--- config.mk ---
export PLATFORM = ihp-sg13g2
export DESIGN_NAME = pill_feeder
export DESIGN_NICKNAME = d
export VERILOG_FILES = /design/src/rtl/pill_feeder.sv
export SDC_FILE = /design/constraint.sdc
export NUM_CORES = 1
export LEC_CHECK = 0
export ABC_CLOCK_PERIOD_IN_PS = 2120
export BUFFER_PORTS_ARGS = -buffer_cell sg13g2_buf_4
export CAP_MARGIN = 15
export CORE_ASPECT_RATIO = 1.75
export CORE_MARGIN = 25
export CORE_UTILIZATION = 40
export CTS_BUF_LIST = sg13g2_buf_2
export DETAILED_ROUTE_END_ITERATION = 8
export PLACE_DENSITY = 0.58
export SLEW_MARGIN = 20
export SYNTH_ARGS = -nofsm -noshare
export SYNTH_HDL_FRONTEND = slang
export SYNTH_SLANG_ARGS = --single-unit
export TNS_END_PERCENT = 50
--- constraint.sdc ---
create_clock -name CLK -period 2.12 [get_ports CLK]
set_clock_uncertainty 0.05 [all_clocks]
set_input_delay 0.424 -clock CLK [delete_from_list [all_inputs] [get_ports CLK]]
set_output_delay 0.424 -clock CLK [all_outputs]
set_load 0.02 [all_outputs]
--- src/rtl/pill_feeder.sv ---
// Pill pulse generator: paces isWork pulses into each bottle, dwells for bottle
// changes and keeps BCD tallies of pills in the current bottle and bottles completed.
module pill_feeder #(
    parameter int unsigned PULSE_W = 1,
    parameter int unsigned GAP_CYC = 4,
    parameter int unsigned CHG_CYC = 8
) (
    input  logic       CLK,
    input  logic       RST_n,
    input  logic       EN_work,
    input  logic       conti,
    input  logic       allFull,
    input  logic [3:0] maxL,
    input  logic [3:0] maxH,
    input  logic [3:0] botL,
    input  logic [3:0] botH,
    output logic       isWork,
    output logic [3:0] pillL,
    output logic [3:0] pillH,
    output logic [3:0] bottleL,
    output logic [3:0] bottleH,
    output logic       busy,
    output logic       done,
    output logic       cfg_err
);

    localparam int unsigned CNT_W = 8;
    localparam int unsigned BCD_W = 8;
    localparam logic [CNT_W-1:0] PULSE_LAST = CNT_W'(PULSE_W - 1);
    localparam logic [CNT_W-1:0] GAP_LAST   = CNT_W'(GAP_CYC - 1);
    localparam logic [CNT_W-1:0] CHG_LAST   = CNT_W'(CHG_CYC - 1);
    localparam logic [BCD_W-1:0] BCD_ONE    = BCD_W'(1);

    typedef enum logic [2:0] {
        S_IDLE,
        S_FEED,
        S_GAP,
        S_CHANGE,
        S_DONE
    } state_t;

    state_t           state_q, state_d;
    logic [CNT_W-1:0] cnt_q, cnt_d;
    logic [BCD_W-1:0] max_q, max_d;
    logic [BCD_W-1:0] bot_q, bot_d;
    logic [BCD_W-1:0] pill_q, pill_d;
    logic [BCD_W-1:0] bottle_q, bottle_d;
    logic             chg_wait_q, chg_wait_d;
    logic             chg_go_q, chg_go_d;
    logic             conti_prev_q;
    logic             is_work_q, is_work_d;
    logic             busy_q, busy_d;
    logic             done_q, done_d;
    logic             cfg_err_q, cfg_err_d;

    logic             cfg_bad_c;
    logic             chg_exit_c;
    logic [BCD_W-1:0] bottle_inc_c;

    // Two-digit BCD increment; callers guarantee the value stays below 99.
    function automatic logic [BCD_W-1:0] bcd_inc(input logic [BCD_W-1:0] v);
        if (v[3:0] == 4'd9) begin
            bcd_inc = {v[7:4] + 4'd1, 4'd0};
        end else begin
            bcd_inc = {v[7:4], v[3:0] + 4'd1};
        end
    endfunction

    assign cfg_bad_c = (maxL > 4'd9) || (maxH > 4'd9) || (botL > 4'd9) || (botH > 4'd9)
                     || ({maxH, maxL} == 8'h00) || ({botH, botL} == 8'h00);
    assign bottle_inc_c = bcd_inc(bottle_q);

    // Next-state, timers, tallies and registered-output decode
    always_comb begin
        state_d    = state_q;
        cnt_d      = cnt_q;
        max_d      = max_q;
        bot_d      = bot_q;
        pill_d     = pill_q;
        bottle_d   = bottle_q;
        chg_wait_d = chg_wait_q;
        chg_go_d   = chg_go_q;
        is_work_d  = 1'b0;
        chg_exit_c = 1'b0;

        unique case (state_q)
            S_IDLE: begin
                if (EN_work && !cfg_bad_c) begin
                    state_d   = S_FEED;
                    max_d     = {maxH, maxL};
                    bot_d     = {botH, botL};
                    pill_d    = BCD_ONE;
                    bottle_d  = '0;
                    cnt_d     = '0;
                    is_work_d = 1'b1;
                end
            end
            S_FEED: begin
                if (!EN_work) begin
                    cnt_d = '0;
                end else if (!is_work_q) begin
                    // resuming after a pause: restart the pulse, tally already counted
                    is_work_d = 1'b1;
                    cnt_d     = '0;
                end else if (cnt_q == PULSE_LAST) begin
                    state_d = S_GAP;
                    cnt_d   = '0;
                end else begin
                    cnt_d     = cnt_q + CNT_W'(1);
                    is_work_d = 1'b1;
                end
            end
            S_GAP: begin
                if (EN_work) begin
                    if (cnt_q == GAP_LAST) begin
                        cnt_d = '0;
                        if (pill_q == max_q) begin
                            state_d    = S_CHANGE;
                            chg_wait_d = !conti;
                            chg_go_d   = 1'b0;
                        end else begin
                            state_d   = S_FEED;
                            pill_d    = bcd_inc(pill_q);
                            is_work_d = 1'b1;
                        end
                    end else begin
                        cnt_d = cnt_q + CNT_W'(1);
                    end
                end
            end
            S_CHANGE: begin
                if (EN_work) begin
                    if (chg_wait_q) begin
                        if (chg_go_q) begin
                            chg_exit_c = 1'b1;
                        end else if (conti && !conti_prev_q) begin
                            chg_go_d = 1'b1;
                        end
                    end else if (cnt_q == CHG_LAST) begin
                        chg_exit_c = 1'b1;
                    end else begin
                        cnt_d = cnt_q + CNT_W'(1);
                    end
                end
            end
            S_DONE: begin
                if (!EN_work) begin
                    state_d = S_IDLE;
                end
            end
            default: begin
                state_d = S_IDLE;
            end
        endcase

        if (chg_exit_c) begin
            cnt_d    = '0;
            chg_go_d = 1'b0;
            bottle_d = bottle_inc_c;
            if (bottle_inc_c == bot_q) begin
                state_d = S_DONE;
                pill_d  = '0;
            end else begin
                state_d   = S_FEED;
                pill_d    = BCD_ONE;
                is_work_d = 1'b1;
            end
        end

        // allFull overrides pause and every transition, freezing the tallies
        if (allFull && (state_q != S_IDLE)) begin
            state_d   = S_DONE;
            is_work_d = 1'b0;
            cnt_d     = cnt_q;
            pill_d    = pill_q;
            bottle_d  = bottle_q;
            chg_go_d  = chg_go_q;
        end

        busy_d    = (state_d == S_FEED) || (state_d == S_GAP) || (state_d == S_CHANGE);
        done_d    = (state_d == S_DONE);
        cfg_err_d = (state_d == S_IDLE) && cfg_bad_c;
    end

    always_ff @(posedge CLK or negedge RST_n) begin
        if (!RST_n) begin
            state_q      <= S_IDLE;
            cnt_q        <= '0;
            max_q        <= '0;
            bot_q        <= '0;
            pill_q       <= '0;
            bottle_q     <= '0;
            chg_wait_q   <= 1'b0;
            chg_go_q     <= 1'b0;
            conti_prev_q <= 1'b0;
            is_work_q    <= 1'b0;
            busy_q       <= 1'b0;
            done_q       <= 1'b0;
            cfg_err_q    <= 1'b0;
        end else begin
            state_q      <= state_d;
            cnt_q        <= cnt_d;
            max_q        <= max_d;
            bot_q        <= bot_d;
            pill_q       <= pill_d;
            bottle_q     <= bottle_d;
            chg_wait_q   <= chg_wait_d;
            chg_go_q     <= chg_go_d;
            conti_prev_q <= conti;
            is_work_q    <= is_work_d;
            busy_q       <= busy_d;
            done_q       <= done_d;
            cfg_err_q    <= cfg_err_d;
        end
    end

    assign isWork  = is_work_q;
    assign pillL   = pill_q[3:0];
    assign pillH   = pill_q[7:4];
    assign bottleL = bottle_q[3:0];
    assign bottleH = bottle_q[7:4];
    assign busy    = busy_q;
    assign done    = done_q;
    assign cfg_err = cfg_err_q;

endmodule

==> results.json, run 1 <==
{
  "area_delta_synth_final_pct": 15.5,
  "syn-instance-count": 324,
  "syn_nets": 345,
  "track_usage_pct": 5.64,
  "nWellTaps": 0,
  "first_iter_violations": 156,
  "max_slew_margin_pct": 86.9,
  "netlist_top_cells_area": "dfrbpq_1 46%, o21ai_1 8.1%, mux2_1 6.7%, xnor2_1 4.5%, nand3_1 3.9%",
  "cts.sinks": 49,
  "finalSetupTns_ps": 0,
  "pwr-share-clk_pct": 11.4,
  "io_buffers": 40,
  "rsz0062_at_grt": "false",
  "initial_core_util_pct": 41.0,
  "dp_hpwl_um": 8500,
  "grt_pass1_vias": 2453,
  "num_vias": 2502,
  "grt_overflow_total": 0,
  "std_cell_rows": 39,
  "mostFrequentLayoutCell": "dfrbpq_1",
  "syn_area_per_cell_um2": 15.9,
  "wl_metal4_um": 190,
  "slowest_delay_ps": 290,
  "clock_latency_ps": 280,
  "yosysUniqueCellTypes": 30,
  "synth_seq_area_share_pct": 46.5,
  "cts_setup_buffers": 0,
  "drtPass1Iterations": 4,
  "final_util_pct": 47.3,
  "cts_tree": "built",
  "final_nets": 410,
  "die_x_um": 136,
  "finalCritPeriodShare_pct": 88.3,
  "metal3WireLength_um": 3950,
  "p_sw_share_pct": 25.2,
  "hold_start": "conti",
  "ant_nets": 0,
  "die_y_um": 200,
  "worstReg2RegStart": "cnt_q[5]$_DFFE_PN0P_",
  "setup_viol": 0,
  "start_kind": "register",
  "cp.arrival_ps": 1980,
  "clk_pin_slew_ps": 80,
  "p_int_uw": 1980,
  "powerDensity_mw_per_mm2": 443,
  "yosysTopAreaCell": "dfrbpq_1",
  "ios": 41,
  "ctsResizeCount": 0,
  "syn-cell-area_mm2": 0.00516,
  "worstReg2RegEnd": "pill_q[7]$_DFFE_PN0P_",
  "coreArea_mm2": 0.0126,
  "post_drt_wl_per_cell_um": 26.8,
  "drc": 0,
  "fmax_ghz": 0.534,
  "diodes": 0,
  "timing.hold.ws_ps": 180,
  "layout-drive-gt1-share_pct": 13.2,
  "ys.flop_type": "dfrbpq_1",
  "cts_max_path_buffers": 2,
  "mostFrequentLayoutCells": "49 x dfrbpq_1, 46 x o21ai_1, 40 x buf_4",
  "worstHoldEndpoint": "conti_prev_q$_DFF_PN0_",
  "critical-path-slowest-cell": "or4_1",
  "cap_viol_max_count": 0,
  "ff2ff_path_depth": 8,
  "dieArea_mm2": 0.0272,
  "vias_per_cell": 6.35,
  "worst_pin_slew_ps": 328,
  "root_buffer": "buf_2",
  "gp_congestion": 0.504,
  "netlist.area_leader.share_pct": 46.5,
  "hold_viol_final": 0,
  "final_max_slew_viol_count": 0,
  "cts-hold-fix-buffers": 0,
  "crit_chain": "or4_1 -> nor4_2 -> o21ai_1 -> nand2b_1 -> and2_1 -> buf_1 -> nand3_1 -> o21ai_1",
  "antenna_found_initial": 0,
  "synth-seq-cells": 49,
  "p_seq_share_pct": 63.7,
  "drt-total-wl_um": 10600,
  "drv_fanout": 0,
  "end_kind": "register",
  "grt_pass1_wl_um": 16600,
  "drt-metal2-wl_um": 6440,
  "h-tree-depth": 3,
  "crit_path_max_fanout": 8,
  "yosys_warnings": 1,
  "p_sw_uw": 667,
  "power_frac_comb_pct": 24.9,
  "crit_required_ps": 2230,
  "ff2ff_setup_slack_ps": 250,
  "cts_buffers": 9,
  "highest_layer": "Metal4",
  "leakage_uw": 0.437,
  "min_path_cells": 1,
  "hold_path_class": "input port to register",
  "grt_max_degree": 9,
  "min_period_ps": 1870,
  "peakVddDrop_uv": 5140,
  "crit_top_cell": "o21ai_1",
  "status": "finished clean",
  "critical_path_class": "register to register"
}
## cell type report
class	instances	area [um2]
Clock buffer	9	81.6
Sequential cell	49	2400
Timing Repair Buffer	63	748
Clock inverter	7	38.1
Multi-Input combinational cell	252	2620
Fill cell	787	6630
Inverter	14	76.2
## worst max-delay path, delay by kind of cell (launching register included)
family / cells / cell delay [ps]
AO/OA/AOI/OAI: 2 / 300
buffers and inverters: 1 / 160
flip-flops: 1 / 250
AND/OR/NAND/NOR: 5 / 1000
## layer usage
metal   up-vias  GRT usage (%)
Metal1     1319              -
Metal3       41           7.49
Metal4        0              0
Metal5        -              0
Metal2     1142           16.0
## synthesized netlist by cell type (all sizes together), types with 3 or more instances
cell type,instances
or3,3
nor2,26
nor3,15
o21ai,46
buf,9
nor4,10
mux2,19
a221oi,3
nand2,22
xnor2,16
xor2,5
and2,5
nand3b,4
a21oi,15
nand2b,11
or2,5
a21o,8
inv,14
dfrbpq,49
nand4,5
nand3,22
nor2b,8
## through the flow
step | total power (uW) | instances | worst slack, ps | area, um2
2_1_floorplan | 2120 | 324 | 542 | 5160
3_3_place_gp | 2380 | 378 | 236 | 5840
3_5_place_dp | 2380 | 378 | 184 | 5840
4_1_cts | 2670 | 394 | 266 | 5960
5_1_grt | 2780 | 394 | 90.3 | 5960
6_report | 2640 | 394 | 249 | 5960
## power groups by stage
stage | clock network, uW | logic [uW] | registers (uW)
final | 301 | 659 | 1680
after CTS | 314 | 665 | 1690
after global routing | 345 | 728 | 1710
after global placement | 0 | 661 | 1720
after floorplan | 0 | 417 | 1710
after detailed placement | 0 | 662 | 1720
## sequential cells by signal (all words and copies together) (netlist names)
name and count:
bot_q 8, bottle_q 8, busy 1, cfg_err 1, chg_go_q 1, chg_wait_q 1, cnt_q 8, conti_prev_q 1
done 1, isWork 1, max_q 8, pill_q 8, state_q 2
## cells by family (layout without fill, tap and decap cells)
group           count (synthesis)  count (layout)  synth area share (%)
compound gates                 73              73                  13.8
xor+xnor                       21              21                  5.90
mux                            19              19                  6.68
flops                          49              49                  46.5
simple gates                  139             139                  24.3
buf+inv                        23              93                  2.78
## worst max-delay path by stage
stage               slack (ps)                     to                    start  depth (start not counted)
floorplan                  540         done$_DFF_PN0_  bottle_q[0]$_DFFE_PN0P_                          8
global placement           240  pill_q[1]$_DFFE_PN0P_                  maxH[3]                          9
detailed placement         180  pill_q[3]$_DFFE_PN0P_                  maxL[2]                          9
CTS                        270  pill_q[7]$_DFFE_PN0P_     cnt_q[5]$_DFFE_PN0P_                          8
global route                90  pill_q[1]$_DFFE_PN0P_     cnt_q[5]$_DFFE_PN0P_                          8
finish                     250  pill_q[7]$_DFFE_PN0P_     cnt_q[5]$_DFFE_PN0P_                          8
Note: power is estimated with default switching activity, not from simulation.
==> run 2: changes to the inputs <==
Settings changed: ABC_CLOCK_PERIOD_IN_PS 2120 to 1600, PLACE_DENSITY 0.58 to 0.6, REMOVE_ABC_BUFFERS set to 1.
Clock period 2.12 ns to 1.6 ns, I/O delays scaled along.
==> run 2 against run 1 <==
Final cell count up 8.6%. Routed wire length up 2.8%. Global-route usage up 0.075 points. Largest cell class unchanged.
==> results.json, run 2 (synthesis gave the netlist of run 1 again) <==
{
  "die_x_um": 136,
  "initial_core_util_pct": 41.0,
  "stdcell_count": 428,
  "post_drt_wl_per_cell_um": 25.4,
  "hold_viol_final": 0,
  "drv_fanout": 0,
  "dp_cells": 404,
  "diodes": 0,
  "nWellTaps": 0,
  "drtPass1Iterations": 4,
  "track_usage_pct": 5.71,
  "io_buffers": 40,
  "cts.sinks": 49,
  "crit_path_max_fanout": 6,
  "drt-total-wl_um": 10900,
  "leakage_uw": 0.419,
  "status": "finished clean",
  "num_vias": 2614,
  "grt_pass1_vias": 2483,
  "layout-drive-gt1-share_pct": 16.1,
  "gp_congestion": 0.500,
  "cts_tree": "built",
  "coreArea_mm2": 0.0126,
  "hold_start": "conti",
  "ios": 41,
  "root_buffer": "buf_2",
  "h-tree-depth": 3,
  "cts_buffers": 9,
  "grt_max_degree": 9,
  "cp.arrival_ps": 1640,
  "peakVddDrop_uv": 4260,
  "clock_latency_ps": 270,
  "cap_viol_max_count": 0,
  "fill_cells": 768,
  "vias_per_cell": 6.11,
  "mostFrequentLayoutCell": "dfrbpq_1",
  "std_cell_rows": 39,
  "hold_path_class": "input port to register",
  "first_iter_violations": 203,
  "grt_pass1_wl_um": 16700,
  "ant_nets": 0,
  "total_power_uw": 3540,
  "final_nets": 444,
  "setup_viol": 0,
  "min_period_ps": 1550,
  "worst_pin_slew_ps": 262,
  "grt_overflow_total": 0,
  "fin_area_mm2": 0.00631,
  "rsz0062_at_grt": "true",
  "start_kind": "register",
  "critical_path_class": "register to register",
  "dp_hpwl_um": 8850,
  "cts_max_path_buffers": 2,
  "worstReg2RegStart": "cnt_q[3]$_DFFE_PN0P_",
  "mostFrequentLayoutCells": "48 x dfrbpq_1, 47 x buf_1, 46 x o21ai_1",
  "area_delta_synth_final_pct": 22.2,
  "cts-hold-fix-buffers": 0,
  "cp-startpoint": "cnt_q[3]$_DFFE_PN0P_",
  "dieArea_mm2": 0.0272,
  "max_slew_margin_pct": 89.5,
  "die_y_um": 200,
  "drc": 0,
  "finalSetupTns_ps": 0,
  "antenna_found_initial": 0,
  "finalCritPeriodShare_pct": 97.1,
  "end_kind": "register",
  "final_max_slew_viol_count": 0,
  "powerDensity_mw_per_mm2": 561,
  "place_area_mm2": 0.00608,
  "fmax_ghz": 0.644,
  "crit_required_ps": 1680,
  "clk_pin_slew_ps": 80
}
## run 2: worst paths after layout
| path | cells after the start | to | slack, ps |
|---|---|---|---|
| worst max-delay path | 7 | pill_q[6]$_DFFE_PN0P_ | 50 |
| worst min-delay path | 1 | conti_prev_q$_DFF_PN0_ | 90 |
| worst max register to register | 7 | pill_q[6]$_DFFE_PN0P_ | 50 |
| worst min register to register | 2 | chg_go_q$_DFFE_PN0P_ | 260 |
| max in group asynchronous | 3 | cnt_q[2]$_DFFE_PN0P_ | 870 |
| min in group asynchronous | 1 | pill_q[3]$_DFFE_PN0P_ | 210 |
## run 2: timing repair
| action | 4_1_cts | 5_1_grt |
|---|---|---|
| endpoints found under the setup margin | 1 | 19 |
| resized for setup | 1 | 7 |
| pin swaps | 0 | 11 |
| setup buffers | 0 | 9 |
## run 2: final cells by class
| type | instances | area (um2) | area share, % |
|---|---|---|---|
| multi-input combinational | 252 | 2660 | 42.1 |
| sequential | 49 | 2400 | 38.1 |
| clock buffer | 9 | 81.6 | 1.29 |
| inverter | 14 | 76.2 | 1.21 |
| timing repair buffer | 97 | 1060 | 16.8 |
| clock inverter | 7 | 38.1 | 0.604 |
## run 2: per-layer routing
layer   vias up  wire (um)  track usage (%)
Metal4        2        297                0
Metal5        -          1                0
Metal2     1160       6660             16.4
Metal3       60       3910             7.44
Metal1     1392          -                -
## run 2: critical path, stage by stage, from the launching register on
cell	delay [ps]
dfrbpq_2	210
or4_1	250
nor4_2	140
o21ai_1	130
a221oi_1	190
buf_4	150
nand3_1	160
o21ai_1	130
## run 2: power by group
part | internal (uW) | switching (uW) | total [uW]
clock | 125 | 267 | 392
combinational | 473 | 448 | 922
sequential | 2050 | 182 | 2230
## run 2: stage by stage
step / util, % / hold WS, ps / setup WS [ps]
2_1_floorplan: - / 221 / -896
3_3_place_gp: 48.3 / 236 / -23.1
3_5_place_dp: 48.3 / 242 / -40.9
4_1_cts: 49.3 / 56.3 / 16.2
5_1_grt: 50.1 / 18.7 / -51.5
6_report: 50.1 / 87.6 / 46.4
==> run 3: changes to the inputs <==
Settings changed: ABC_CLOCK_PERIOD_IN_PS 1600 to 1800, CORE_ASPECT_RATIO 1.75 to 0.6, PLACE_DENSITY 0.6 to 0.58.
Clock period 1.6 ns to 1.8 ns, I/O delays scaled along.
==> run 3 against run 2 <==
Routed wire length increased by 3.7%. Register-to-register slack better by 90 ps. Sequential share of layout area grew 1.5 points. Combinational power shrank 13%. Count of clock-buffer cells in the layout is the same. Critical path depth rose by 1. Hold slack improved by 35 ps.
==> results.json, run 3 (synthesis gave the netlist of run 1 again) <==
{
  "status": "finished clean",
  "ant_nets": 0,
  "clock_latency_ps": 290,
  "max_slew_margin_pct": 84.3,
  "crit_top_cell": "o21ai_1",
  "cap_viol_max_count": 0,
  "rsz0062_at_grt": "true",
  "crit_path_max_fanout": 7,
  "antenna_found_initial": 0,
  "nWellTaps": 0,
  "cts.sinks": 49,
  "powerDensity_mw_per_mm2": 518,
  "grt_max_degree": 9,
  "total_power_uw": 3150,
  "place_area_mm2": 0.00594,
  "mostFrequentLayoutCell": "dfrbpq_1",
  "h-tree-depth": 3,
  "end_kind": "register",
  "post_drt_wl_per_cell_um": 27.8,
  "drc": 0,
  "min_period_ps": 1670,
  "dp_cells": 389,
  "grt_most_used_layer": "Metal3",
  "fmax_ghz": 0.601,
  "pwr-share-clk_pct": 11.8,
  "diodes": 0,
  "slowest_delay_ps": 290,
  "dp_hpwl_um": 9020,
  "vias_per_cell": 6.21,
  "worst_slack_ps": 135,
  "die_y_um": 138,
  "critical_path_class": "register to register",
  "gp_congestion": 0.536,
  "grt_util_metal3_pct": 12.0,
  "power_frac_comb_pct": 25.4,
  "stdcell_count": 405,
  "final_nets": 421,
  "grt_pass1_wl_um": 17300,
  "final_max_slew_viol_count": 0,
  "drtPass1Iterations": 4,
  "drt-total-wl_um": 11300,
  "coreArea_mm2": 0.0121,
  "mostFrequentLayoutCells": "49 x dfrbpq_1, 46 x o21ai_1, 40 x buf_4",
  "crit_required_ps": 1910,
  "area_delta_synth_final_pct": 17.5,
  "num_vias": 2516,
  "cts-hold-fix-buffers": 0,
  "worstReg2RegEnd": "bottle_q[6]$_DFFE_PN0P_",
  "first_iter_violations": 151,
  "clk_pin_slew_ps": 80,
  "layout-drive-gt1-share_pct": 15.3,
  "track_usage_pct": 5.61,
  "p_sw_share_pct": 25.7,
  "p_seq_share_pct": 62.8,
  "crit_chain": "or4_1 -> nor4_2 -> o21ai_1 -> nand2b_1 -> and2_1 -> buf_2 -> o21ai_1 -> o21ai_1",
  "ios": 41,
  "worstReg2RegStart": "cnt_q[6]$_DFFE_PN0P_",
  "fill_cells": 723,
  "drv_fanout": 0,
  "p_int_uw": 2340,
  "hold_start": "conti",
  "hold_viol_final": 0,
  "metal4_usage_pct": 0,
  "peakVddDrop_uv": 5590,
  "start_kind": "register",
  "dieArea_mm2": 0.0271,
  "p_sw_uw": 809,
  "ff2ff_setup_slack_ps": 130,
  "die_x_um": 197,
  "grt_overflow_total": 0,
  "cts_tree": "built",
  "metal2_usage_pct": 10.2,
  "worst_pin_slew_ps": 393,
  "critical-path-slowest-cell": "or4_1",
  "fin_area_mm2": 0.00607,
  "place_ws_ps": -63.7,
  "io_buffers": 40,
  "cp.arrival_ps": 1780,
  "hold_path_class": "input port to register",
  "cts_max_path_buffers": 2,
  "min_path_cells": 1,
  "regArea_mm2": 0.00240,
  "worstHoldEndpoint": "conti_prev_q$_DFF_PN0_",
  "grt_pass1_vias": 2707,
  "root_buffer": "buf_2",
  "initial_core_util_pct": 42.6,
  "ff2ff_path_depth": 8,
  "setup_viol": 0,
  "leakage_uw": 0.406,
  "cts_buffers": 9,
  "std_cell_rows": 22,
  "finalCritPeriodShare_pct": 92.5,
  "final_util_pct": 50.0,
  "multi_input_area_mm2": 0.00263
}
==> run 3: what timing repair did <==
item	CTS	global route
resized for setup	0	3
endpoints found under the setup margin	0	12
setup buffers	0	0
==> run 3: critical path, delay by kind of cell, from the launching register on <==
family / cells / cell delay, ps
buffers and inverters: 1 / 110
AO/OA/AOI/OAI: 3 / 320
flip-flops: 1 / 240
AND/OR/NAND/NOR: 4 / 830
==> run 3: metal layers <==
metal   vias up  routed length (um)
Metal5        -                   0
Metal4        0                 119
Metal2     1146                4510
Metal1     1341                   -
Metal3       29                6650
==> run 3: how the worst max path moves through the flow <==
stage	from	end	slack, ps
after global routing	cnt_q[2]$_DFFE_PN0P_	pill_q[6]$_DFFE_PN0P_	-2
after CTS	bottle_q[3]$_DFFE_PN0P_	cfg_err$_DFF_PN0_	70
after floorplan	maxL[2]	pill_q[3]$_DFFE_PN0P_	-740
final	cnt_q[6]$_DFFE_PN0P_	bottle_q[6]$_DFFE_PN0P_	130
after global placement	maxH[2]	pill_q[3]$_DFFE_PN0P_	-50
after detailed placement	maxH[2]	pill_q[3]$_DFFE_PN0P_	-60
==> run 3: per-stage QoR <==
| step | setup TNS, ps | hold slack, ps |
|---|---|---|
| finish | 0 | 123 |
| detailed placement | -320 | 240 |
| global route | -2.16 | 68.0 |
| global placement | -251 | 238 |
| CTS | 0 | 115 |
| floorplan | -12140 | 221 |
==> run 3: power groups by stage <==
stage / clock [uW] / sequential (uW) / combinational (uW)
after floorplan: 0 / 2020 / 477
after global placement: 0 / 2010 / 799
after detailed placement: 0 / 2020 / 798
after CTS: 382 / 1980 / 808
after global routing: 432 / 2000 / 895
final: 372 / 1980 / 799
==> run 3: layout make-up <==
| class | instances | area share (%) |
|---|---|---|
| multi-input cells | 252 | 43.3 |
| flip-flops and latches | 49 | 39.6 |
| repair buffers | 74 | 13.9 |
| clock buffers | 9 | 1.35 |
| inverters | 14 | 1.26 |
| clock inverters | 7 | 0.628 |
